### src/rtl/uart_pkg.sv
// Shared definitions for the UART transmitter: FSM encoding, parity types and line levels.
// UART_TX_PARITY_EN adds the PARITY state to the encoding.
package uart_pkg;

`ifdef UART_TX_PARITY_EN
  typedef enum logic [2:0] {
    ST_IDLE   = 3'd0,
    ST_START  = 3'd1,
    ST_DATA   = 3'd2,
    ST_PARITY = 3'd3,
    ST_STOP   = 3'd4
  } uart_state_e;
`else
  typedef enum logic [2:0] {
    ST_IDLE  = 3'd0,
    ST_START = 3'd1,
    ST_DATA  = 3'd2,
    ST_STOP  = 3'd4
  } uart_state_e;
`endif

  localparam logic PAR_EVEN = 1'b0;
  localparam logic PAR_ODD  = 1'b1;

  localparam logic IDLE_LEVEL  = 1'b1;
  localparam logic START_LEVEL = 1'b0;
  localparam logic STOP_LEVEL  = 1'b1;

endpackage

### src/rtl/uart_tx_if.sv
// Request/line bundle between a frame producer (master) and the UART transmitter (slave).
interface uart_tx_if #(
  parameter int DATA_WIDTH = 8
);
  logic [DATA_WIDTH-1:0] P_DATA;
  logic                  DATA_VALID;
  logic                  PAR_EN;
  logic                  PAR_TYP;
  logic                  TX_OUT;
  logic                  Busy;

  modport master (
    output P_DATA, DATA_VALID, PAR_EN, PAR_TYP,
    input  TX_OUT, Busy
  );

  modport slave (
    input  P_DATA, DATA_VALID, PAR_EN, PAR_TYP,
    output TX_OUT, Busy
  );
endinterface

### src/rtl/uart_tx_parity_calc.sv
// Captures the parity enable and the parity bit of the payload at the accepting edge,
// so later changes on the inputs cannot disturb the frame in flight.
module uart_tx_parity_calc
  import uart_pkg::*;
#(
  parameter int DATA_WIDTH = 8
) (
  input  logic                  clk,
  input  logic                  rst_n,
  input  logic                  accept_i,
  input  logic [DATA_WIDTH-1:0] data_i,
  input  logic                  par_en_i,
  input  logic                  par_typ_i,
  output logic                  par_en_o,
  output logic                  par_bit_o
);

  logic par_en_q;
  logic par_bit_q;

  always_ff @(posedge clk) begin
    if (!rst_n) begin
      par_en_q  <= 1'b0;
      par_bit_q <= 1'b0;
    end else if (accept_i) begin
      par_en_q  <= par_en_i;
      par_bit_q <= (^data_i) ^ (par_typ_i == PAR_ODD);
    end
  end

  assign par_en_o  = par_en_q;
  assign par_bit_o = par_bit_q;

endmodule

### src/rtl/uart_tx.sv
// UART transmitter: start bit, DATA_WIDTH bits LSB first, optional parity, one stop bit.
// Define UART_TX_PARITY_EN to build the parity stage; otherwise PAR_EN/PAR_TYP are ignored.
module uart_tx
  import uart_pkg::*;
#(
  parameter int DATA_WIDTH = 8
) (
  input  logic     CLK,
  input  logic     RST,
  uart_tx_if.slave bus
);

  localparam int CNT_W = (DATA_WIDTH > 1) ? $clog2(DATA_WIDTH) : 1;
  localparam logic [CNT_W-1:0] LAST_BIT = CNT_W'(DATA_WIDTH - 1);

  uart_state_e           state_q;
  logic [DATA_WIDTH-1:0] shift_q;
  logic [CNT_W-1:0]      cnt_q;
  logic                  tx_q;
  logic                  busy_q;
  logic                  accept;

  // Busy is low only in IDLE and STOP, which is exactly where a new frame may start.
  assign accept = bus.DATA_VALID && !busy_q;

`ifdef UART_TX_PARITY_EN
  logic par_en_q;
  logic par_bit_q;

  uart_tx_parity_calc #(
    .DATA_WIDTH (DATA_WIDTH)
  ) u_parity (
    .clk       (CLK),
    .rst_n     (RST),
    .accept_i  (accept),
    .data_i    (bus.P_DATA),
    .par_en_i  (bus.PAR_EN),
    .par_typ_i (bus.PAR_TYP),
    .par_en_o  (par_en_q),
    .par_bit_o (par_bit_q)
  );
`else
  logic unused_par;
  assign unused_par = bus.PAR_EN ^ bus.PAR_TYP;
`endif

  always_ff @(posedge CLK) begin
    if (!RST) begin
      state_q <= ST_IDLE;
      shift_q <= '0;
      cnt_q   <= '0;
      tx_q    <= IDLE_LEVEL;
      busy_q  <= 1'b0;
    end else begin
      case (state_q)
        ST_IDLE, ST_STOP: begin
          if (accept) begin
            state_q <= ST_START;
            shift_q <= bus.P_DATA;
            cnt_q   <= '0;
            tx_q    <= START_LEVEL;
            busy_q  <= 1'b1;
          end else begin
            state_q <= ST_IDLE;
            tx_q    <= IDLE_LEVEL;
            busy_q  <= 1'b0;
          end
        end
        ST_START: begin
          state_q <= ST_DATA;
          tx_q    <= shift_q[0];
          shift_q <= shift_q >> 1;
          cnt_q   <= '0;
        end
        ST_DATA: begin
          // cnt_q indexes the bit currently on the line.
          if (cnt_q == LAST_BIT) begin
            cnt_q <= '0;
`ifdef UART_TX_PARITY_EN
            if (par_en_q) begin
              state_q <= ST_PARITY;
              tx_q    <= par_bit_q;
            end else begin
              state_q <= ST_STOP;
              tx_q    <= STOP_LEVEL;
              busy_q  <= 1'b0;
            end
`else
            state_q <= ST_STOP;
            tx_q    <= STOP_LEVEL;
            busy_q  <= 1'b0;
`endif
          end else begin
            cnt_q   <= cnt_q + 1'b1;
            tx_q    <= shift_q[0];
            shift_q <= shift_q >> 1;
          end
        end
`ifdef UART_TX_PARITY_EN
        ST_PARITY: begin
          state_q <= ST_STOP;
          tx_q    <= STOP_LEVEL;
          busy_q  <= 1'b0;
        end
`endif
        default: begin
          state_q <= ST_IDLE;
          tx_q    <= IDLE_LEVEL;
          busy_q  <= 1'b0;
        end
      endcase
    end
  end

  assign bus.TX_OUT = tx_q;
  assign bus.Busy   = busy_q;

endmodule

### src/flat_wrapper.sv
// flat-port wrapper written by rule: the top's interface ports become plain ports
module uart_tx_flat import uart_pkg::*;
#(
  parameter int DATA_WIDTH = 8
)
  (CLK, RST, bus_P_DATA, bus_DATA_VALID, bus_PAR_EN, bus_PAR_TYP, bus_TX_OUT, bus_Busy);
  uart_tx_if #(.DATA_WIDTH(DATA_WIDTH)) bus_i ();
  input  logic CLK;
  input  logic RST;
  input wire logic [$bits(bus_i.P_DATA)-1:0] bus_P_DATA;
  input wire logic [$bits(bus_i.DATA_VALID)-1:0] bus_DATA_VALID;
  input wire logic [$bits(bus_i.PAR_EN)-1:0] bus_PAR_EN;
  input wire logic [$bits(bus_i.PAR_TYP)-1:0] bus_PAR_TYP;
  output wire logic [$bits(bus_i.TX_OUT)-1:0] bus_TX_OUT;
  output wire logic [$bits(bus_i.Busy)-1:0] bus_Busy;
  assign bus_i.P_DATA = bus_P_DATA;
  assign bus_i.DATA_VALID = bus_DATA_VALID;
  assign bus_i.PAR_EN = bus_PAR_EN;
  assign bus_i.PAR_TYP = bus_PAR_TYP;
  assign bus_TX_OUT = bus_i.TX_OUT;
  assign bus_Busy = bus_i.Busy;
  uart_tx #(.DATA_WIDTH(DATA_WIDTH)) u_core (.CLK(CLK), .RST(RST), .bus(bus_i));
endmodule
### config.mk
export PLATFORM = ihp-sg13g2
export DESIGN_NAME = uart_tx_flat
export DESIGN_NICKNAME = d
export VERILOG_FILES = /design/src/rtl/uart_pkg.sv /design/src/rtl/uart_tx_if.sv /design/src/rtl/uart_tx_parity_calc.sv /design/src/rtl/uart_tx.sv /design/src/flat_wrapper.sv
export SDC_FILE = /design/constraint.sdc
export NUM_CORES = 1
export LEC_CHECK = 0
export BUFFER_PORTS_ARGS = -buffer_cell sg13g2_buf_1
export CAP_MARGIN = 0
export CORE_MARGIN = 20
export CORE_UTILIZATION = 35
export CTS_CLUSTER_SIZE = 4
export DETAILED_ROUTE_END_ITERATION = 6
export GPL_ROUTABILITY_DRIVEN = 0
export GPL_TIMING_DRIVEN = 1
export HOLD_SLACK_MARGIN = 0.08
export PLACE_DENSITY_LB_ADDON = 0.15
export SLEW_MARGIN = 5
export SYNTH_ARGS = -nofsm -noshare
export SYNTH_HDL_FRONTEND = slang
export SYNTH_SLANG_ARGS = --single-unit
### constraint.sdc
create_clock -name CLK -period 0.95 [get_ports CLK]
set_input_delay 0.19 -clock CLK [delete_from_list [all_inputs] [get_ports CLK]]
set_output_delay 0.19 -clock CLK [all_outputs]
set_load 0.02 [all_outputs]
### ihp-sg13g2_excerpts/config.mk
# Excerpt of ihp-sg13g2/config.mk
# A value set with ?= is a default, which the design's own settings replace.
export DONT_USE_CELLS += \
sg13g2_lgcp_1 \
sg13g2_sighold \
sg13g2_slgcp_1 \
sg13g2_dfrbp_2
export IO_PLACER_V ?= Metal2
export IO_PLACER_H ?= Metal3
export MIN_ROUTING_LAYER    ?= Metal2
export MAX_ROUTING_LAYER    ?= Metal5
### ihp-sg13g2_excerpts/tech.lef
# Excerpt of ihp-sg13g2/lef/sg13g2_tech.lef
LAYER Metal1
  TYPE ROUTING ;
  DIRECTION HORIZONTAL ;
  PITCH 0.42 ;
  WIDTH 0.16 ;
END Metal1
LAYER Metal2
  TYPE ROUTING ;
  DIRECTION VERTICAL ;
  PITCH 0.48 ;
  WIDTH 0.20 ;
END Metal2
LAYER Metal3
  TYPE ROUTING ;
  DIRECTION HORIZONTAL ;
  PITCH 0.42 ;
  WIDTH 0.20 ;
END Metal3
LAYER Metal4
  TYPE ROUTING ;
  DIRECTION VERTICAL ;
  PITCH 0.48 ;
  WIDTH 0.20 ;
END Metal4
LAYER Metal5
  TYPE ROUTING ;
  DIRECTION HORIZONTAL ;
  PITCH 0.42 ;
  WIDTH 0.20 ;
END Metal5
# Excerpt of ihp-sg13g2/lef/sg13g2_stdcell.lef
SITE CoreSite
  CLASS CORE ;
  SIZE 0.48 BY 3.78 ;
END CoreSite
### ihp-sg13g2_excerpts/setRC.tcl
# Excerpt of ihp-sg13g2/setRC.tcl
# Resistance in kohm and capacitance in pF, per um of wire. Final timing uses extracted values instead.
set_layer_rc -layer Metal2 -resistance 2.53519E-03 -capacitance 1.69121E-04
set_layer_rc -layer Metal3 -resistance 1.54329E-03 -capacitance 1.82832E-04
set_layer_rc -layer Metal4 -resistance 6.31424E-04 -capacitance 1.66454E-04
set_layer_rc -layer Metal5 -resistance 6.84051E-04 -capacitance 8.57431E-05
set_wire_rc -signal -resistance 2.07259E-03 -capacitance 1.73072E-04
set_wire_rc -clock -resistance 2.48603E-03 -capacitance 1.44812E-04
### ihp-sg13g2_excerpts/cells.lib
/* Excerpt of the cell library that the flow read, with its values unchanged. Cells: for some kinds
   of gate, the type with the most instances after synthesis of run 1. Some cells of the worst setup
   path after synthesis of run 1 are included. Delay tables are given for some arcs of that path.
   Further tables are examples, with their first few index points only. Other cells, attributes and
   tables are omitted. */
/* ihp-sg13g2/lib/sg13g2_stdcell_typ_1p20V_25C.lib */
library (sg13g2_stdcell_typ_1p20V_25C) {
  delay_model : table_lookup;
  capacitive_load_unit (1,pf);
  leakage_power_unit : "1pW";
  time_unit : "1ns";
  voltage_unit : "1V";
  input_threshold_pct_fall : 50;
  input_threshold_pct_rise : 50;
  nom_temperature : 25;
  nom_voltage : 1.2;
  output_threshold_pct_fall : 50;
  output_threshold_pct_rise : 50;
  slew_lower_threshold_pct_fall : 20;
  slew_lower_threshold_pct_rise : 20;
  slew_upper_threshold_pct_fall : 80;
  slew_upper_threshold_pct_rise : 80;
  operating_conditions (sg13g2_stdcell_typ_1p20V_25C) {
    process : 1;
    temperature : 25;
    voltage : 1.2;
  }
  lu_table_template (TIMING_DELAY_7x7ds1) {
    variable_1 : input_net_transition;
    variable_2 : total_output_net_capacitance;
  }
  power_lut_template (passive_POWER_7x1ds1) {
    variable_1 : input_transition_time;
  }
  cell (sg13g2_dfrbpq_1) {
    area : 48.9888;
    cell_leakage_power : 510.516;
    pin (Q) {
      direction : "output";
      function : "IQ";
      max_capacitance : 0.3;
    }
    pin (CLK) {
      direction : "input";
      capacitance : 0.00276968;
      internal_power () {
        rise_power (passive_POWER_7x1ds1) {
          index_1 ("0.0186, 0.0966, 0.174");
          values ( \
            "0.0110468, 0.0106605, 0.0106869" \
          );
        }
      }
    }
    pin (D) {
      direction : "input";
      capacitance : 0.00141962;
    }
    pin (RESET_B) {
      direction : "input";
      capacitance : 0.00508666;
    }
    ff (IQ,IQN) {
      clear : "RESET_B'";
      clocked_on : "CLK";
      next_state : "D";
    }
  }
  cell (sg13g2_inv_1) {
    area : 5.4432;
    cell_leakage_power : 63.0032;
    pin (Y) {
      direction : "output";
      function : "!(A)";
      max_capacitance : 0.3;
    }
    pin (A) {
      direction : "input";
      capacitance : 0.00286745;
    }
  }
  cell (sg13g2_nand2_1) {
    area : 7.2576;
    cell_leakage_power : 81.2456;
    pin (Y) {
      direction : "output";
      function : "!(A*B)";
      max_capacitance : 0.3;
    }
    pin (A) {
      direction : "input";
      capacitance : 0.00288593;
    }
    pin (B) {
      direction : "input";
      capacitance : 0.00297812;
    }
  }
  cell (sg13g2_nand3_1) {
    area : 9.072;
    pin (Y) {
      direction : "output";
      function : "!(A*B*C)";
      max_capacitance : 0.3;
      timing () {
        related_pin : "B";
        timing_sense : negative_unate;
        timing_type : combinational;
        cell_fall (TIMING_DELAY_7x7ds1) {
          index_1 ("0.0186, 0.0966, 0.174, 0.3294, 0.6408, 1.263, 2.5074");
          index_2 ("0.001, 0.0234, 0.039, 0.0648, 0.108, 0.18, 0.3");
          values ( \
            "0.0533148, 0.188643, 0.281644, 0.435409, 0.692412, 1.12095, 1.83511", \
            "0.0793009, 0.223065, 0.316535, 0.470481, 0.727995, 1.15692, 1.87092", \
            "0.0964369, 0.254611, 0.349713, 0.504202, 0.761771, 1.19054, 1.9057", \
            "0.119542, 0.308527, 0.411013, 0.569884, 0.82877, 1.25777, 1.97299", \
            "0.151558, 0.395689, 0.514605, 0.689952, 0.960926, 1.39386, 2.10871", \
            "0.19783, 0.52577, 0.675432, 0.886294, 1.19177, 1.65365, 2.38264", \
            "0.268195, 0.709684, 0.911292, 1.18024, 1.55747, 2.09096, 2.88425" \
          );
        }
      }
    }
    pin (A) {
      direction : "input";
      capacitance : 0.00287977;
    }
    pin (B) {
      direction : "input";
      capacitance : 0.00300949;
    }
    pin (C) {
      direction : "input";
      capacitance : 0.00297917;
    }
  }
  cell (sg13g2_nor2b_2) {
    area : 12.7008;
    pin (Y) {
      direction : "output";
      function : "!(A+!B_N)";
      max_capacitance : 0.6;
      timing () {
        related_pin : "B_N";
        timing_sense : positive_unate;
        timing_type : combinational;
        cell_rise (TIMING_DELAY_7x7ds1) {
          index_1 ("0.0186, 0.0966, 0.174, 0.3294, 0.6408, 1.263, 2.5074");
          index_2 ("0.001, 0.0468, 0.078, 0.1296, 0.216, 0.36, 0.6");
          values ( \
            "0.0785573, 0.213982, 0.30378, 0.452294, 0.700361, 1.11411, 1.80351", \
            "0.116584, 0.252127, 0.34221, 0.490906, 0.739416, 1.15316, 1.84362", \
            "0.14183, 0.278166, 0.368214, 0.51686, 0.765546, 1.17908, 1.86885", \
            "0.178896, 0.316831, 0.406917, 0.555457, 0.803968, 1.21797, 1.90772", \
            "0.230183, 0.372619, 0.462722, 0.611102, 0.859727, 1.27363, 1.96328", \
            "0.299348, 0.451771, 0.541562, 0.690273, 0.938432, 1.35275, 2.04218", \
            "0.39223, 0.563752, 0.653312, 0.801278, 1.05065, 1.46385, 2.15312" \
          );
        }
      }
    }
    pin (A) {
      direction : "input";
      capacitance : 0.00567165;
    }
    pin (B_N) {
      direction : "input";
      capacitance : 0.00268047;
    }
  }
}
# Word level (Yosys, flattened, before mapping)
# Index checks and enable logic that the tools add are counted.
[word_totals] out_inout_bits=2 register_bits=16 latch_bits=0 in_bits=13 mem_bits_ro=0 mem_bits_rw=0 memories=0 elab_cells=37
[op_classes] magnitude_cmp=0 eq_ne=7 mul=0 mux=15 n_div=0 add_sub_neg=1 n_shift=0 reduce_logical=8 bitwise_logic=1
[ops] operator="one-hot mux 8 bit (3 select lines)" n=1
[ops] operator="one-hot mux 3 bit (3 select lines)" n=2
[ops] operator="two-way mux 8 bit" n=2
[ops] operator="two-way mux 3 bit" n=3
[ops] operator="== test 3 bit (second input constant)" n=2
[ops] operator="one-hot mux 1 bit (3 select lines)" n=2
[ops] operator="two-way mux 1 bit" n=5
[ops] operator="!= test 2 x 1 -> 1 bit (second input constant)" n=2
[ops] operator="AND reduction 2 bit" n=2
[ops] operator="adder 3 x 1 -> 3 bit (second input constant)" n=1
[ops] operator="== test 3 x 1 -> 1 bit (second input constant)" n=1
[ops] operator="== test 3 x 2 -> 1 bit (second input constant)" n=1
[ops] operator="zero test 3 bit" n=1
[ops] operator="AND reduction 3 bit" n=1
[ops] operator="nonzero test 3 bit" n=1
[ops] operator="!= test 2 bit (second input constant)" n=1
[ops] operator="OR reduction 2 bit" n=1
[ops] operator="logical AND 1 bit" n=1
[ops] operator="zero test 1 bit" n=1
[ops] operator="inverter 1 bit" n=1

# Longest topological paths before layout
# Gate-level depths: netlist of run 1.
[logic_depth] ltp_word=4 ltp_mapped=6 ltp_nobuf=4

# Least setup slack after synthesis of run 1
# Ideal clock, no wire load.
[synth_path] path_type="register to register" startpoint="register u_core.state_q[1]" endpoint="register u_core.shift_q[0]" setup_ns=0.139 stages_incl_launch_ff=7 slack_ns=0.005 t_arrival_ns=0.806 path_buffers=2 required_ns=0.811 period_less_slack_ns=0.945 path_cell_list="dfrbpq_1 -> nor2b_2 -> nand3_1 -> buf_4 -> and2_1 -> buf_4 -> a221oi_1"
[synth_via] elab_chain_len=4 word_cells_on_any_way=10 classes_between="5 x eq/ne; 1 x mux; 4 x reduce/logical"
[synth_lines] item="start: declaration" line="uart_tx.sv:16" source="uart_state_e state_q;"
[synth_lines] item="start signal: assignment" line="uart_tx.sv:49" source="state_q <= ST_IDLE;"
[synth_lines] item="start signal: assignment" line="uart_tx.sv:58" source="state_q <= ST_START;"
[synth_lines] item="start signal: assignment" line="uart_tx.sv:64" source="state_q <= ST_IDLE;"
[synth_lines] item="== test 3 bit / zero test 3 bit (equally long branches)" line="uart_tx.sv:55" source="case (state_q)"
[synth_lines] item="OR reduction 2 bit" line="uart_tx.sv:55"
[synth_lines] item="!= test 2 x 1 -> 1 bit (no source line) / nonzero test 3 bit (equally long branches)"
[synth_lines] item="AND reduction 3 bit (no source line)"
[synth_lines] item="end signal: assignment" line="uart_tx.sv:59" source="shift_q <= bus.P_DATA;"
[synth_lines] item="end signal: assignment" line="uart_tx.sv:72" source="shift_q <= shift_q >> 1;"
[synth_lines] item="end signal: assignment" line="uart_tx.sv:96" source="shift_q <= shift_q >> 1;"
[synth_lines] item="end: declaration" line="uart_tx.sv:17" source="logic [DATA_WIDTH-1:0] shift_q;"
# Parallel ways exist; a longest one is shown, timed or not.
# A chain may end at the register's enable or synchronous reset.

# Worst setup path in the final report of run 1
[layout_path] startpoint="register u_core.state_q[0]" endpoint="register u_core.shift_q[4]"
# The elaborated chain is that of the path after synthesis.

# Use of the excerpt's cells after synthesis of run 1
[synth_cell_usage] cell_type="dfrbpq_1" n=16 total_area_um2=783.8
[synth_cell_usage] cell_type="nand2_1" n=13 total_area_um2=94.3
[synth_cell_usage] cell_type="inv_1" n=9 total_area_um2=49.0
[synth_cell_usage] cell_type="nand3_1" n=7 total_area_um2=63.5
[synth_cell_usage] cell_type="nor2b_2" n=1 total_area_um2=12.7
[synth_cell_usage] cell_type="types not in the excerpt (16)" n=46 total_area_um2=484.1
[synth_cell_usage] cell_type="all cells" n=92 total_area_um2=1487.5

# Cell delays on the worst setup path before layout of run 1
# Ideal clock, no wire load.
[synth_path_start] path_type="register to register" launch_clock_arrival_ns=0.0000
[synth_arcs] cell_type="dfrbpq_1" arc="CLK -> Q" edge_in_out="rise -> rise" input_transition_ns=0.0000 fanout=4 load_cap_pF=0.0144 cell_delay_ns=0.1863 t_out_ns=0.1863
[synth_arcs] cell_type="nor2b_2" arc="B_N -> Y" edge_in_out="rise -> rise" input_transition_ns=0.0686 fanout=5 load_cap_pF=0.0149 cell_delay_ns=0.1440 t_out_ns=0.3303
[synth_arcs] cell_type="nand3_1" arc="B -> Y" edge_in_out="rise -> fall" input_transition_ns=0.0841 fanout=1 load_cap_pF=0.0036 cell_delay_ns=0.0913 t_out_ns=0.4216
[synth_arcs] cell_type="buf_4" arc="A -> X" edge_in_out="fall -> fall" input_transition_ns=0.0648 fanout=10 load_cap_pF=0.0301 cell_delay_ns=0.1049 t_out_ns=0.5265
[synth_arcs] cell_type="and2_1" arc="A -> X" edge_in_out="fall -> fall" input_transition_ns=0.0388 fanout=1 load_cap_pF=0.0036 cell_delay_ns=0.0715 t_out_ns=0.5980
[synth_arcs] cell_type="buf_4" arc="A -> X" edge_in_out="fall -> fall" input_transition_ns=0.0247 fanout=8 load_cap_pF=0.0229 cell_delay_ns=0.0806 t_out_ns=0.6786
[synth_arcs] cell_type="a221oi_1" arc="A2 -> Y" edge_in_out="fall -> rise" input_transition_ns=0.0325 fanout=1 load_cap_pF=0.0014 cell_delay_ns=0.1277 t_out_ns=0.8062
[synth_capture] t_arrival_ns=0.8062 required_ns=0.8115 slack_ns=0.0052

==> summary.txt, run 1 <==
Timing
  • Layout Skew: 10.8 ps
  • Final Max Tran Viols: 0
  • Relative max-transition margin: 93.9%
  • Post-route setup slack: -19.3 ps
  • Pins over their fanout limit: 0
  • Setup violators final: 1
  • Final Hold Vio Count: 0
  • RSZ-0062 raised after global routing: yes
  • Slew @ Worst Pin: 153 ps
  • Max Freq: 1.03 GHz
  • Hold slack: 168 ps
  • Min Tclk post-route: 969 ps
  • Tcrit/Tclk final: 102%

GRT
  • Metal2 usage: 8.69%
  • GRT busiest layer: Metal2
  • GR Util Metal3: 5.78%
  • Vias in the first global route: 749
  • Residual overflow from global routing: 0
  • Initial antenna violation count: 0
  • GRT Metal4 Usage: 0%
  • All-Layer GR Usage: 3.52%
  • Global-route wire length before repair: 4090 microns
  • Largest net degree at the start of global routing: 9

Clock network
  • Post-cts hold buffer count: 0
  • Clock Root Buffer: buf_2
  • Worst-path clk slew: 60 ps
  • CTS tree: done
  • CTS buffer count: 5
  • CTS Sinks: 16
  • Clock buffer depth: 2
  • CTS H-tree lvls: 2
  • Worst-Skew Late Latency: 180 ps

Floorplan
  • Die Height: 105 microns
  • Initial core utilization: 38.0%
  • Io pins: 15
  • Die W: 105 microns
  • N_taps: 0
  • Die area: 11100 sq um
  • Core Rows: 16
  • Core ar.: 3920 sq um

Setup path
  • Req. time, crit path: 990 ps
  • Slowest stage delay, CP: 200 ps
  • CP top delay family: flip-flops
  • Startpoint types: register
  • Crit path capture type: register
  • Crit Path Category: reg2reg
  • Crit-path cells: buf_2 -> xnor2_1 -> nor2_1 -> buf_8 -> a22oi_1 -> a221oi_1
  • Buffers & Inverters on Critical Path: 2
  • Crit-path max FO: 8
  • Worst path arrival time: 1010 ps
  • Slowest CP cell: dfrbpq_2

Synth
  • Top cell type's share of synthesized area: 52.7%
  • Yosys warning count: 1
  • Register bit total from synthesis: 16
  • Synth area leader: dfrbpq_1
  • Post-synthesis cell count: 92
  • Distinct cells, synth: 21
  • Syn Area/Cell: 16.2 sq um
  • Dominant cells by area after synthesis: dfrbpq_1 (53%), a221oi_1 (6.8%), nand2_1 (6.3%), a22oi_1 (5.8%), nand3_1 (4.3%)
  • Sequential-to-total area share from yosys stat: 52.7%
  • Mapped Area: 1490 sq um

Outcome
  • Failing checks: setup timing
  • Status: finished with violations

Layout
  • Layout cell share with drive strength beyond 1: 12.1%
  • Ant. Diodes: 0
  • Non-Filler Instances: 140
  • Synth-to-Final Area Change: 26.5%
  • Final #Nets: 155
  • Post-route cell area: 1880 sq um

Route
  • WL/cell: 17.9 microns
  • Vias per Instance: 5.03
  • Vias: 704
  • 1st-iter DRT viols: 26
  • Remaining DRCs: 0
  • Drt first pass iters: 4
  • Post-route ant nets: 0
  • Final wirelength: 2510 microns

Power and ir drop
  • Lkg Pwr: 133 nW
  • Total chip power: 1.51 mW
  • Pwr Density: 801 nW/um^2
  • Peak supply drop: 0.00918 V

Worst hold path
  • Worst Hold Class: in2reg

Placement
  • Post-place instance area: 1780 sq um
  • Post-Place Cells: 131
  • Hpwl dp: 1950 microns
  • Port Buffers: 12

Job
  • Max-cap viol count: 0
cell families after synthesis:
| logic type | Yosys count | share of synthesized area, % |
|---|---|---|
| buffers and inverters | 14 | 6.83 |
| other | 1 | 0.488 |
| flip-flops | 16 | 52.7 |
| AND/OR/NAND/NOR | 35 | 19.6 |
| AO/OA/AOI/OAI | 24 | 18.4 |
| XOR/XNOR | 2 | 1.95 |
final cells by class:
type	count	area, sq um
clock buffer	5	45.4
tie	16	116
multi-input combinational	61	602
timing repair buffer	33	281
inverter	9	49.0
fill	244	2040
sequential	16	787
worst reg2reg max path, delay by kind of cell, from the launching register on:
family / cells / stage delay, ps
AO/OA/AOI/OAI: 2 / 200
XOR/XNOR: 1 / 110
AND/OR/NAND/NOR: 1 / 110
buffers and inverters: 2 / 190
flip-flops: 1 / 200
path summary, 6_finish.rpt:
| kind | from | end | slack (ps) | cells after the start |
|---|---|---|---|---|
| setup / recovery | u_core.state_q[0]$_SDFFE_PN0P_ | u_core.shift_q[4]$_SDFFE_PN0P_ | -20 | 6 |
| hold / removal | RST | u_core.bus.Busy$_SDFFE_PN0P_ | 170 | 2 |
| setup reg to reg | u_core.state_q[0]$_SDFFE_PN0P_ | u_core.shift_q[4]$_SDFFE_PN0P_ | -20 | 6 |
| hold reg to reg | u_core.shift_q[7]$_SDFFE_PN0P_ | u_core.shift_q[7]$_SDFFE_PN0P_ | 300 | 2 |
synth_stat cells, drive strengths merged:
master,n
a221oi,7
a21oi,6
dfrbpq,16
xnor2,2
a22oi,8
inv,9
tiehi,1
buf,5
nor2b,3
nor2,3
o21ai,2
and2,3
nand2b,2
a21o,1
or2,2
nor3,2
nand2,13
nand3,7
through the flow:
| step | setup slack (ps) | util [%] | TNS (ps) |
|---|---|---|---|
| after floorplan | 5.24 | - | 0 |
| after global placement | -67.7 | 45.5 | -323 |
| after detailed placement | -82.1 | 45.5 | -485 |
| after CTS | -13.3 | 47.1 | -39.2 |
| after global routing | -96.1 | 48.0 | -673 |
| final | -19.3 | 48.0 | -19.3 |
placed cells by master (no fill, tap or decap):
master and n:
buf_1 27, tiehi 16, dfrbpq_1 14, nand2_1 13, inv_1 9, a22oi_1 8
nand3_1 7, a221oi_1 7, buf_2 7, a21oi_1 6, nor2_1 3, buf_4 3
nor2b_2 2, xnor2_1 2, o21ai_1 2, and2_1 2, nor3_1 2, nand2b_1 2
dfrbpq_2 2, nor2b_1 1, a21o_1 1, and2_2 1, or2_2 1, or2_1 1
buf_8 1
metal layers:
layer,up-vias,wire length (microns)
Metal5,-,0
Metal4,0,34
Metal3,9,1040
Metal2,281,1430
Metal1,414,-
what timing repair did:
item,4_1_cts,5_1_grt
setup buffers,1,3
pin swaps,10,11
resized for setup,5,3
setup endpoints to repair,9,11
state kept, by name, indices dropped and copies added, names as in the netlist:
name               count
u_core.bus.TX_OUT      1
u_core.cnt_q           3
u_core.shift_q         8
u_core.bus.Busy        1
u_core.state_q         3
power by group:
group	internal, mW	total [mW]	switching [mW]
registers	0.995	1.01	0.0202
clock network	0.104	0.247	0.143
logic	0.116	0.245	0.128
(Power assumes the default switching activity.)
==> run 2: changes to the inputs <==
- CORE_UTILIZATION: 35 -> 31
==> run 2 against run 1 <==
Net effect: critical path type unchanged; largest power group unchanged; the flow still finishes with violations (setup timing); first-iteration DRC count rose by 27%; clock power increased by 4%; core utilization decreased by 4.1 points; global-route usage decreased by 0.21 points; setup slack better by 7.7 ps; total power rose by 2.5%; cell area rose by 3.0%.
==> summary.txt, run 2 (same netlist as run 1, synthesis figures left out) <==
Outcome
  • Status: finished with violations
  • Failing checks: setup timing

Worst hold path
  • Min-Delay Startpoint: RST
  • Hold Crit Depth: 2 (unchanged)
  • Worst Hold Class: in2reg
  • Hold path endpoint: u_core.bus.Busy$_SDFFE_PN0P_

Route
  • Metal4 WL post-DR: 3 microns (-91%)
  • Vias per Instance: 5.09 (+1.1%)
  • Vias: 712 (+1.1%)
  • Routed wl Metal3: 1080 microns (+3.4%)
  • WL/cell: 18.6 microns (+3.9%)
  • Remaining DRCs: 0 (unchanged)
  • Drt first pass iters: 3 (-1)
  • Final wirelength: 2610 microns (+3.9%)
  • Post-route ant nets: 0 (unchanged)
  • Post-route Metal2 wirelength: 1530 microns (+6.5%)
  • 1st-iter DRT viols: 33 (+27%)

Clock network
  • Clock Root Buffer: buf_2
  • CTS H-tree lvls: 2 (unchanged)
  • Worst-Skew Late Latency: 190 ps (about the same)
  • CTS Sinks: 16 (unchanged)
  • CTS tree: done
  • Worst-path clk slew: 50 ps (about the same)
  • Post-cts hold buffer count: 0 (unchanged)
  • CTS buffer count: 5 (unchanged)
  • Clock buffer depth: 2 (unchanged)

Power and ir drop
  • Sequential Power Share: 65.9% (-1.5 points)
  • Switching fraction of total power: 20.2% (+0.84 points)
  • Lkg Pwr: 162 nW (+21%)
  • Switching pwr: 0.311 mW (+6.9%)
  • Clock share of power: 16.6% (+0.2 points)
  • Peak supply drop: 0.00572 V (-38%)
  • P_int: 1.23 mW (+1.4%)
  • Pwr Density: 797 nW/um^2 (-0.50%)
  • Combinational share of power: 17.6% (+1.3 points)

Layout
  • Most common cell after layout, fill and taps aside: buf_1
  • Final #Nets: 155 (unchanged)
  • Fill cells: 278 (+14%)
  • Largest register FFs: 8 (unchanged)
  • Layout cell share with drive strength beyond 1: 18.6% (+6.4 points)
  • Register with the most flip-flops: u_core.shift_q
  • Regs by FF count: u_core.shift_q: 8 flops, u_core.cnt_q: 3 flops, u_core.state_q: 3 flops
  • Ant. Diodes: 0 (unchanged)
  • Fin util: 43.9% (-4.1 points)
  • Most frequent cells in the layout: buf_1 (26), tiehi (16), dfrbpq_1 (14), inv_1 (9), a22oi_1 (8)
  • Non-Filler Instances: 140 (unchanged)
  • Synth-to-Final Area Change: 30.2%

Setup path
  • Cell repeated most along the worst path: a22oi_1
  • Worst path arrival time: 1010 ps (about the same)
  • Reg2Reg Capture Point: u_core.shift_q[4]$_SDFFE_PN0P_
  • Crit-path cells: nor2b_2 -> a22oi_1 -> buf_4 -> a22oi_1 -> a221oi_1
  • Startpoint types: register
  • Crit Path Category: reg2reg
  • Slowest CP cell: dfrbpq_2
  • Crit path capture type: register
  • R2r startpoint: u_core.state_q[0]$_SDFFE_PN0P_
  • Req. time, crit path: 1000 ps (about the same)
  • R2R setup slack: -10 ps (about the same)
  • Reg2reg path depth: 5 (-1)
  • Slowest stage delay, CP: 210 ps (about the same)
  • Crit-path max FO: 8 (unchanged)

Placement
  • Hpwl dp: 1980 microns (+1.8%)
  • Port Buffers: 12 (unchanged)
  • Post-Place Cells: 133 (+1.5%)

GRT
  • Vias in the first global route: 735 (-1.9%)
  • Initial antenna violation count: 0 (unchanged)
  • Global-route wire length before repair: 4260 microns (+4.2%)
  • Residual overflow from global routing: 0 (unchanged)
  • All-Layer GR Usage: 3.31% (-0.21 points)
  • Largest net degree at the start of global routing: 9 (unchanged)

Timing
  • Relative max-transition margin: 93.5% (-0.41 points)
  • Max Freq: 1.04 GHz (+0.80%)
  • Setup violators final: 2 (+1)
  • Slew @ Worst Pin: 163 ps (+10.4 ps)
  • Post-route setup slack: -11.7 ps (+7.69 ps)
  • Layout Skew: 2.44 ps (-8.31 ps)
  • Pins over their fanout limit: 0 (unchanged)
  • Final Max Tran Viols: 0 (unchanged)
  • RSZ-0062 raised after global routing: yes
  • Tcrit/Tclk final: 101% (-0.81 points)
  • Setup TNS: -16.9 ps (+2.44 ps)
  • Min Tclk post-route: 962 ps (-7.69 ps)
  • Final Hold Vio Count: 0 (unchanged)

Floorplan
  • Die W: 109 microns (+3.9%)
  • Core ar.: 4410 sq um (+13%)
  • N_taps: 0 (unchanged)
  • Die area: 11900 sq um (+7.9%)
  • Die Height: 109 microns (+3.9%)
  • Core Rows: 17 (+1)
  • Initial core utilization: 33.7% (-4.2 points)
  • Io pins: 15 (unchanged)

Job
  • Max-cap viol count: 0 (unchanged)
run 2: cell types whose count changed in the layout (fill, tap and decap cells not counted):
cell	before	now
nand2_1	13	7
nor2_1	3	2
a21oi_1	6	5
buf_1	27	26
nand2_2	0	6
buf_4	3	2
buf_8	1	3
a21oi_2	0	1
nor2_2	0	1
run 2: layer usage:
| metal | up-vias | share of wire [%] | track usage, % |
|---|---|---|---|
| Metal5 | - | 0 | 0 |
| Metal3 | 2 | 41 | 4.91 |
| Metal1 | 415 | - | - |
| Metal2 | 295 | 59 | 8.84 |
| Metal4 | 0 | 0.12 | 0 |
run 2: stage by stage:
step / worst slack (ps) / instance area (sq um) / power [mW] / hold WS (ps)
2_1_floorplan: 5.24 / 1600 / 1.18 / 276
3_3_place_gp: -63.7 / 1800 / 1.26 / 290
3_5_place_dp: -94.5 / 1800 / 1.26 / 295
4_1_cts: -21.3 / 1890 / 1.53 / 161
5_1_grt: -99.7 / 1940 / 1.61 / 158
6_report: -11.7 / 1940 / 1.54 / 166
run 2: power groups by stage:
stage	clock network (mW)	logic, mW	registers, mW
floorplan	0	0.155	1.03
global placement	0	0.230	1.03
detailed placement	0	0.233	1.03
CTS	0.270	0.247	1.02
global route	0.290	0.301	1.02
finish	0.256	0.271	1.02
run 2: repair_timing:
| action | 4_1_cts | 5_1_grt |
|---|---|---|
| pin swaps | 7 | 17 |
| setup endpoints to repair | 7 | 11 |
| resized for setup | 9 | 9 |
| setup buffers | 1 | 1 |
run 2: worst max path at each step:
stage,startpoint,endpoint,slack [ps],cells past startpoint
5_1_grt,u_core.state_q[0]$_SDFFE_PN0P_,u_core.shift_q[4]$_SDFFE_PN0P_,-100,5
6_report,u_core.state_q[0]$_SDFFE_PN0P_,u_core.shift_q[4]$_SDFFE_PN0P_,-10,5
2_1_floorplan,u_core.state_q[1]$_SDFFE_PN0P_,u_core.shift_q[0]$_SDFFE_PN0P_,5,6
3_3_place_gp,bus_DATA_VALID,u_core.shift_q[5]$_SDFFE_PN0P_,-60,6
4_1_cts,u_core.state_q[0]$_SDFFE_PN0P_,u_core.shift_q[4]$_SDFFE_PN0P_,-20,5
3_5_place_dp,bus_DATA_VALID,u_core.shift_q[5]$_SDFFE_PN0P_,-90,6
run 2: critical path, delay by kind of cell, from the launching register on:
family | cells | cell delay [ps]
simple gates | 1 | 90
buf+inv | 1 | 170
compound gates | 3 | 360
flops | 1 | 210
run 2: area by class of cell:
class | instances | area [sq um] | share of cell area, %
Tie cell | 16 | 116 | 5.99
Inverter | 9 | 49.0 | 2.53
Sequential cell | 16 | 787 | 40.6
Multi-Input combinational cell | 61 | 633 | 32.7
Timing Repair Buffer | 33 | 307 | 15.8
Clock buffer | 5 | 45.4 | 2.34
==> run 3: changes to the inputs <==
- clock period: 0.95 -> 0.9 ns (I/O delays scaled with it)
==> run 3 against run 2 <==
Net effect: die area unchanged; critical path depth unchanged; worst hold slack worse by 12 ps; largest power group unchanged; core utilization up 0.21 points; critical path type unchanged; largest cell class unchanged; register-to-register slack worse by 40 ps; non-clock buffer count up 1; total power up 7.0%; first-iteration DRC count up 9.1%; flip-flop and latch count unchanged; the run still ends with setup timing unresolved; clock power up 22%; critical endpoint is now u_core.shift_q[5]$_SDFFE_PN0P_; cell area up 0.47%.
==> summary.txt, run 3 (same netlist as run 1, synthesis figures left out) <==
Route
  • Routed wl Metal3: 1100 microns (+1.9%)
  • Post-route ant nets: 0 (unchanged)
  • Top Layer Used: Metal4
  • WL/cell: 18.0 microns (-3.3%)
  • Vias per Instance: 5.04 (-0.87%)
  • Metal4 WL post-DR: 34 microns (+1000%)
  • Remaining DRCs: 0 (unchanged)
  • Drt first pass iters: 3 (unchanged)
  • Post-route Metal2 wirelength: 1460 microns (-4.1%)
  • Vias: 726 (+2.0%)
  • 1st-iter DRT viols: 36 (+9.1%)
  • Final wirelength: 2600 microns (-0.50%)

Worst hold path
  • Worst Hold Class: in2reg

Timing
  • Final Max Tran Viols: 0 (unchanged)
  • Hold slack: 154 ps (-12.1 ps)
  • Post-route setup slack: -53.5 ps (-41.8 ps)
  • Layout Skew: 6.26 ps (+3.81 ps)
  • RSZ-0062 raised after global routing: yes
  • Final Hold Vio Count: 0 (unchanged)
  • Tcrit/Tclk final: 106% (+4.7 points)
  • Min Tclk post-route: 953 ps (-8.17 ps)
  • Pins over their fanout limit: 0 (unchanged)
  • Setup violators final: 8 (+6)
  • Max Freq: 1.05 GHz (+0.86%)
  • Relative max-transition margin: 93.6% (about the same)
  • Slew @ Worst Pin: 161 ps (-2.25 ps)

Clock network
  • Worst-Skew Late Latency: 200 ps (about the same)
  • Post-cts hold buffer count: 0 (unchanged)
  • Worst-path clk slew: 50 ps (about the same)
  • Clock buffer depth: 2 (unchanged)
  • CTS tree: done
  • CTS H-tree lvls: 2 (unchanged)
  • CTS buffer count: 5 (unchanged)
  • Clock Root Buffer: buf_2
  • CTS Sinks: 16 (unchanged)

Layout
  • Fill cells: 280 (+0.72%)
  • Final #Nets: 156 (+0.65%)
  • Largest register FFs: 8 (unchanged)
  • Non-Filler Instances: 144 (+2.9%)
  • Fin util: 44.1% (+0.21 points)
  • Layout cell share with drive strength beyond 1: 16.7% (-1.9 points)
  • Regs by FF count: u_core.shift_q: 8 flops, u_core.cnt_q: 3 flops, u_core.state_q: 3 flops
  • Synth-to-Final Area Change: 30.9%
  • Most common cell after layout, fill and taps aside: buf_1
  • Ant. Diodes: 0 (unchanged)
  • Post-route cell area: 1950 sq um (+0.47%)
  • Most frequent cells in the layout: buf_1 (29), tiehi (16), dfrbpq_1 (14), nand2_1 (11)
  • Register with the most flip-flops: u_core.shift_q

GRT
  • Vias in the first global route: 793 (+7.9%)
  • Largest net degree at the start of global routing: 9 (unchanged)
  • Residual overflow from global routing: 0 (unchanged)
  • Global-route wire length before repair: 4460 microns (+4.6%)
  • All-Layer GR Usage: 3.47% (+0.16 points)
  • Initial antenna violation count: 0 (unchanged)

Setup path
  • Crit-path max FO: 8 (unchanged)
  • Worst path arrival time: 1010 ps (about the same)
  • Startpoint types: register
  • Crit path capture type: register
  • R2r startpoint: u_core.state_q[0]$_SDFFE_PN0P_
  • Reg2Reg Capture Point: u_core.shift_q[5]$_SDFFE_PN0P_
  • Reg2reg path depth: 5 (unchanged)
  • R2R setup slack: -50 ps (-40 ps)
  • Critical path origin: u_core.state_q[0]$_SDFFE_PN0P_
  • Crit path to: u_core.shift_q[5]$_SDFFE_PN0P_
  • Crit Path Category: reg2reg
  • Req. time, crit path: 960 ps (-40 ps)

Power and ir drop
  • Lkg Pwr: 160 nW (-1.1%)
  • Total chip power: 1.65 mW (+7.0%)
  • Peak supply drop: 0.0104 V (+82%)
  • Pwr Density: 848 nW/um^2 (+6.5%)

Placement
  • Post-place instance area: 1810 sq um (+0.50%)
  • Port Buffers: 12 (unchanged)
  • Hpwl dp: 1970 microns (-0.61%)
  • Post-Place Cells: 135 (+1.5%)

Job
  • Max-cap viol count: 0 (unchanged)

Floorplan
  • Initial core utilization: 33.7% (unchanged)
  • Io pins: 15 (unchanged)
  • Core Rows: 17 (unchanged)
  • Die Height: 109 microns (unchanged)
  • N_taps: 0 (unchanged)
  • Die W: 109 microns (unchanged)
  • Core ar.: 4410 sq um (unchanged)
  • Die area: 11900 sq um (unchanged)

Outcome
  • Failing checks: setup timing
  • Status: finished with violations
## run 3: cell types whose count changed in the layout (fill, tap and decap cells not counted)
cell     previous run  this run
a21oi_2             1         3
nand2_2             6         2
a21oi_1             5         3
buf_2               7         9
buf_1              26        29
nor2b_1             1         2
nand2_1             7        11
nor2b_2             2         1
buf_8               3         2
## run 3: worst min-delay path by stage
| stage | from | to | slack, ps | depth (start not counted) |
|---|---|---|---|---|
| after floorplan | RST | u_core.bus.Busy$_SDFFE_PN0P_ | 270 | 1 |
| after global placement | u_core.shift_q[7]$_SDFFE_PN0P_ | u_core.shift_q[7]$_SDFFE_PN0P_ | 290 | 2 |
| after detailed placement | u_core.shift_q[6]$_SDFFE_PN0P_ | u_core.shift_q[6]$_SDFFE_PN0P_ | 300 | 2 |
| after CTS | bus_P_DATA[3] | u_core.shift_q[3]$_SDFFE_PN0P_ | 150 | 3 |
| after global routing | bus_P_DATA[5] | u_core.shift_q[5]$_SDFFE_PN0P_ | 130 | 3 |
| final | bus_P_DATA[6] | u_core.shift_q[6]$_SDFFE_PN0P_ | 150 | 3 |
## run 3: what timing repair did
action	4_1_cts	5_1_grt
gates resized for setup	6	9
setup endpoints to repair	8	13
gates cloned	0	0
pin swaps	4	18
setup buffers	0	1
## run 3: through the flow
step	setup TNS [ps]	setup slack (ps)
after CTS	-239	-44.6
after global routing	-912	-113
final	-328	-53.5
after global placement	-375	-63.8
after detailed placement	-429	-74.6
after floorplan	-90.5	-12.9
## run 3: per-layer routing
metal   global-route usage, %  vias up
Metal5                      0        -
Metal4                      0        0
Metal3                   5.53       12
Metal2                   8.76      297
Metal1                      -      417
## run 3: worst max-delay path, cell delays in order, from the launching register on
cell and delay [ps]:
dfrbpq_2 200, nor2b_1 80, a22oi_1 150, buf_4 170, a22oi_1 80, a221oi_1 140
## run 3: area by class of cell
cell class	count	area (sq um)	area share (%)
timing repair buffer	34	301	15.5
inverter	9	49.0	2.52
clock buffer	8	67.1	3.45
tie	16	116	5.96
sequential	16	787	40.4
multi-input combinational	61	626	32.2
## run 3: report_power, final
group          switching, mW  internal (mW)
clock network          0.165          0.147
registers             0.0223           1.05
logic                  0.140          0.128
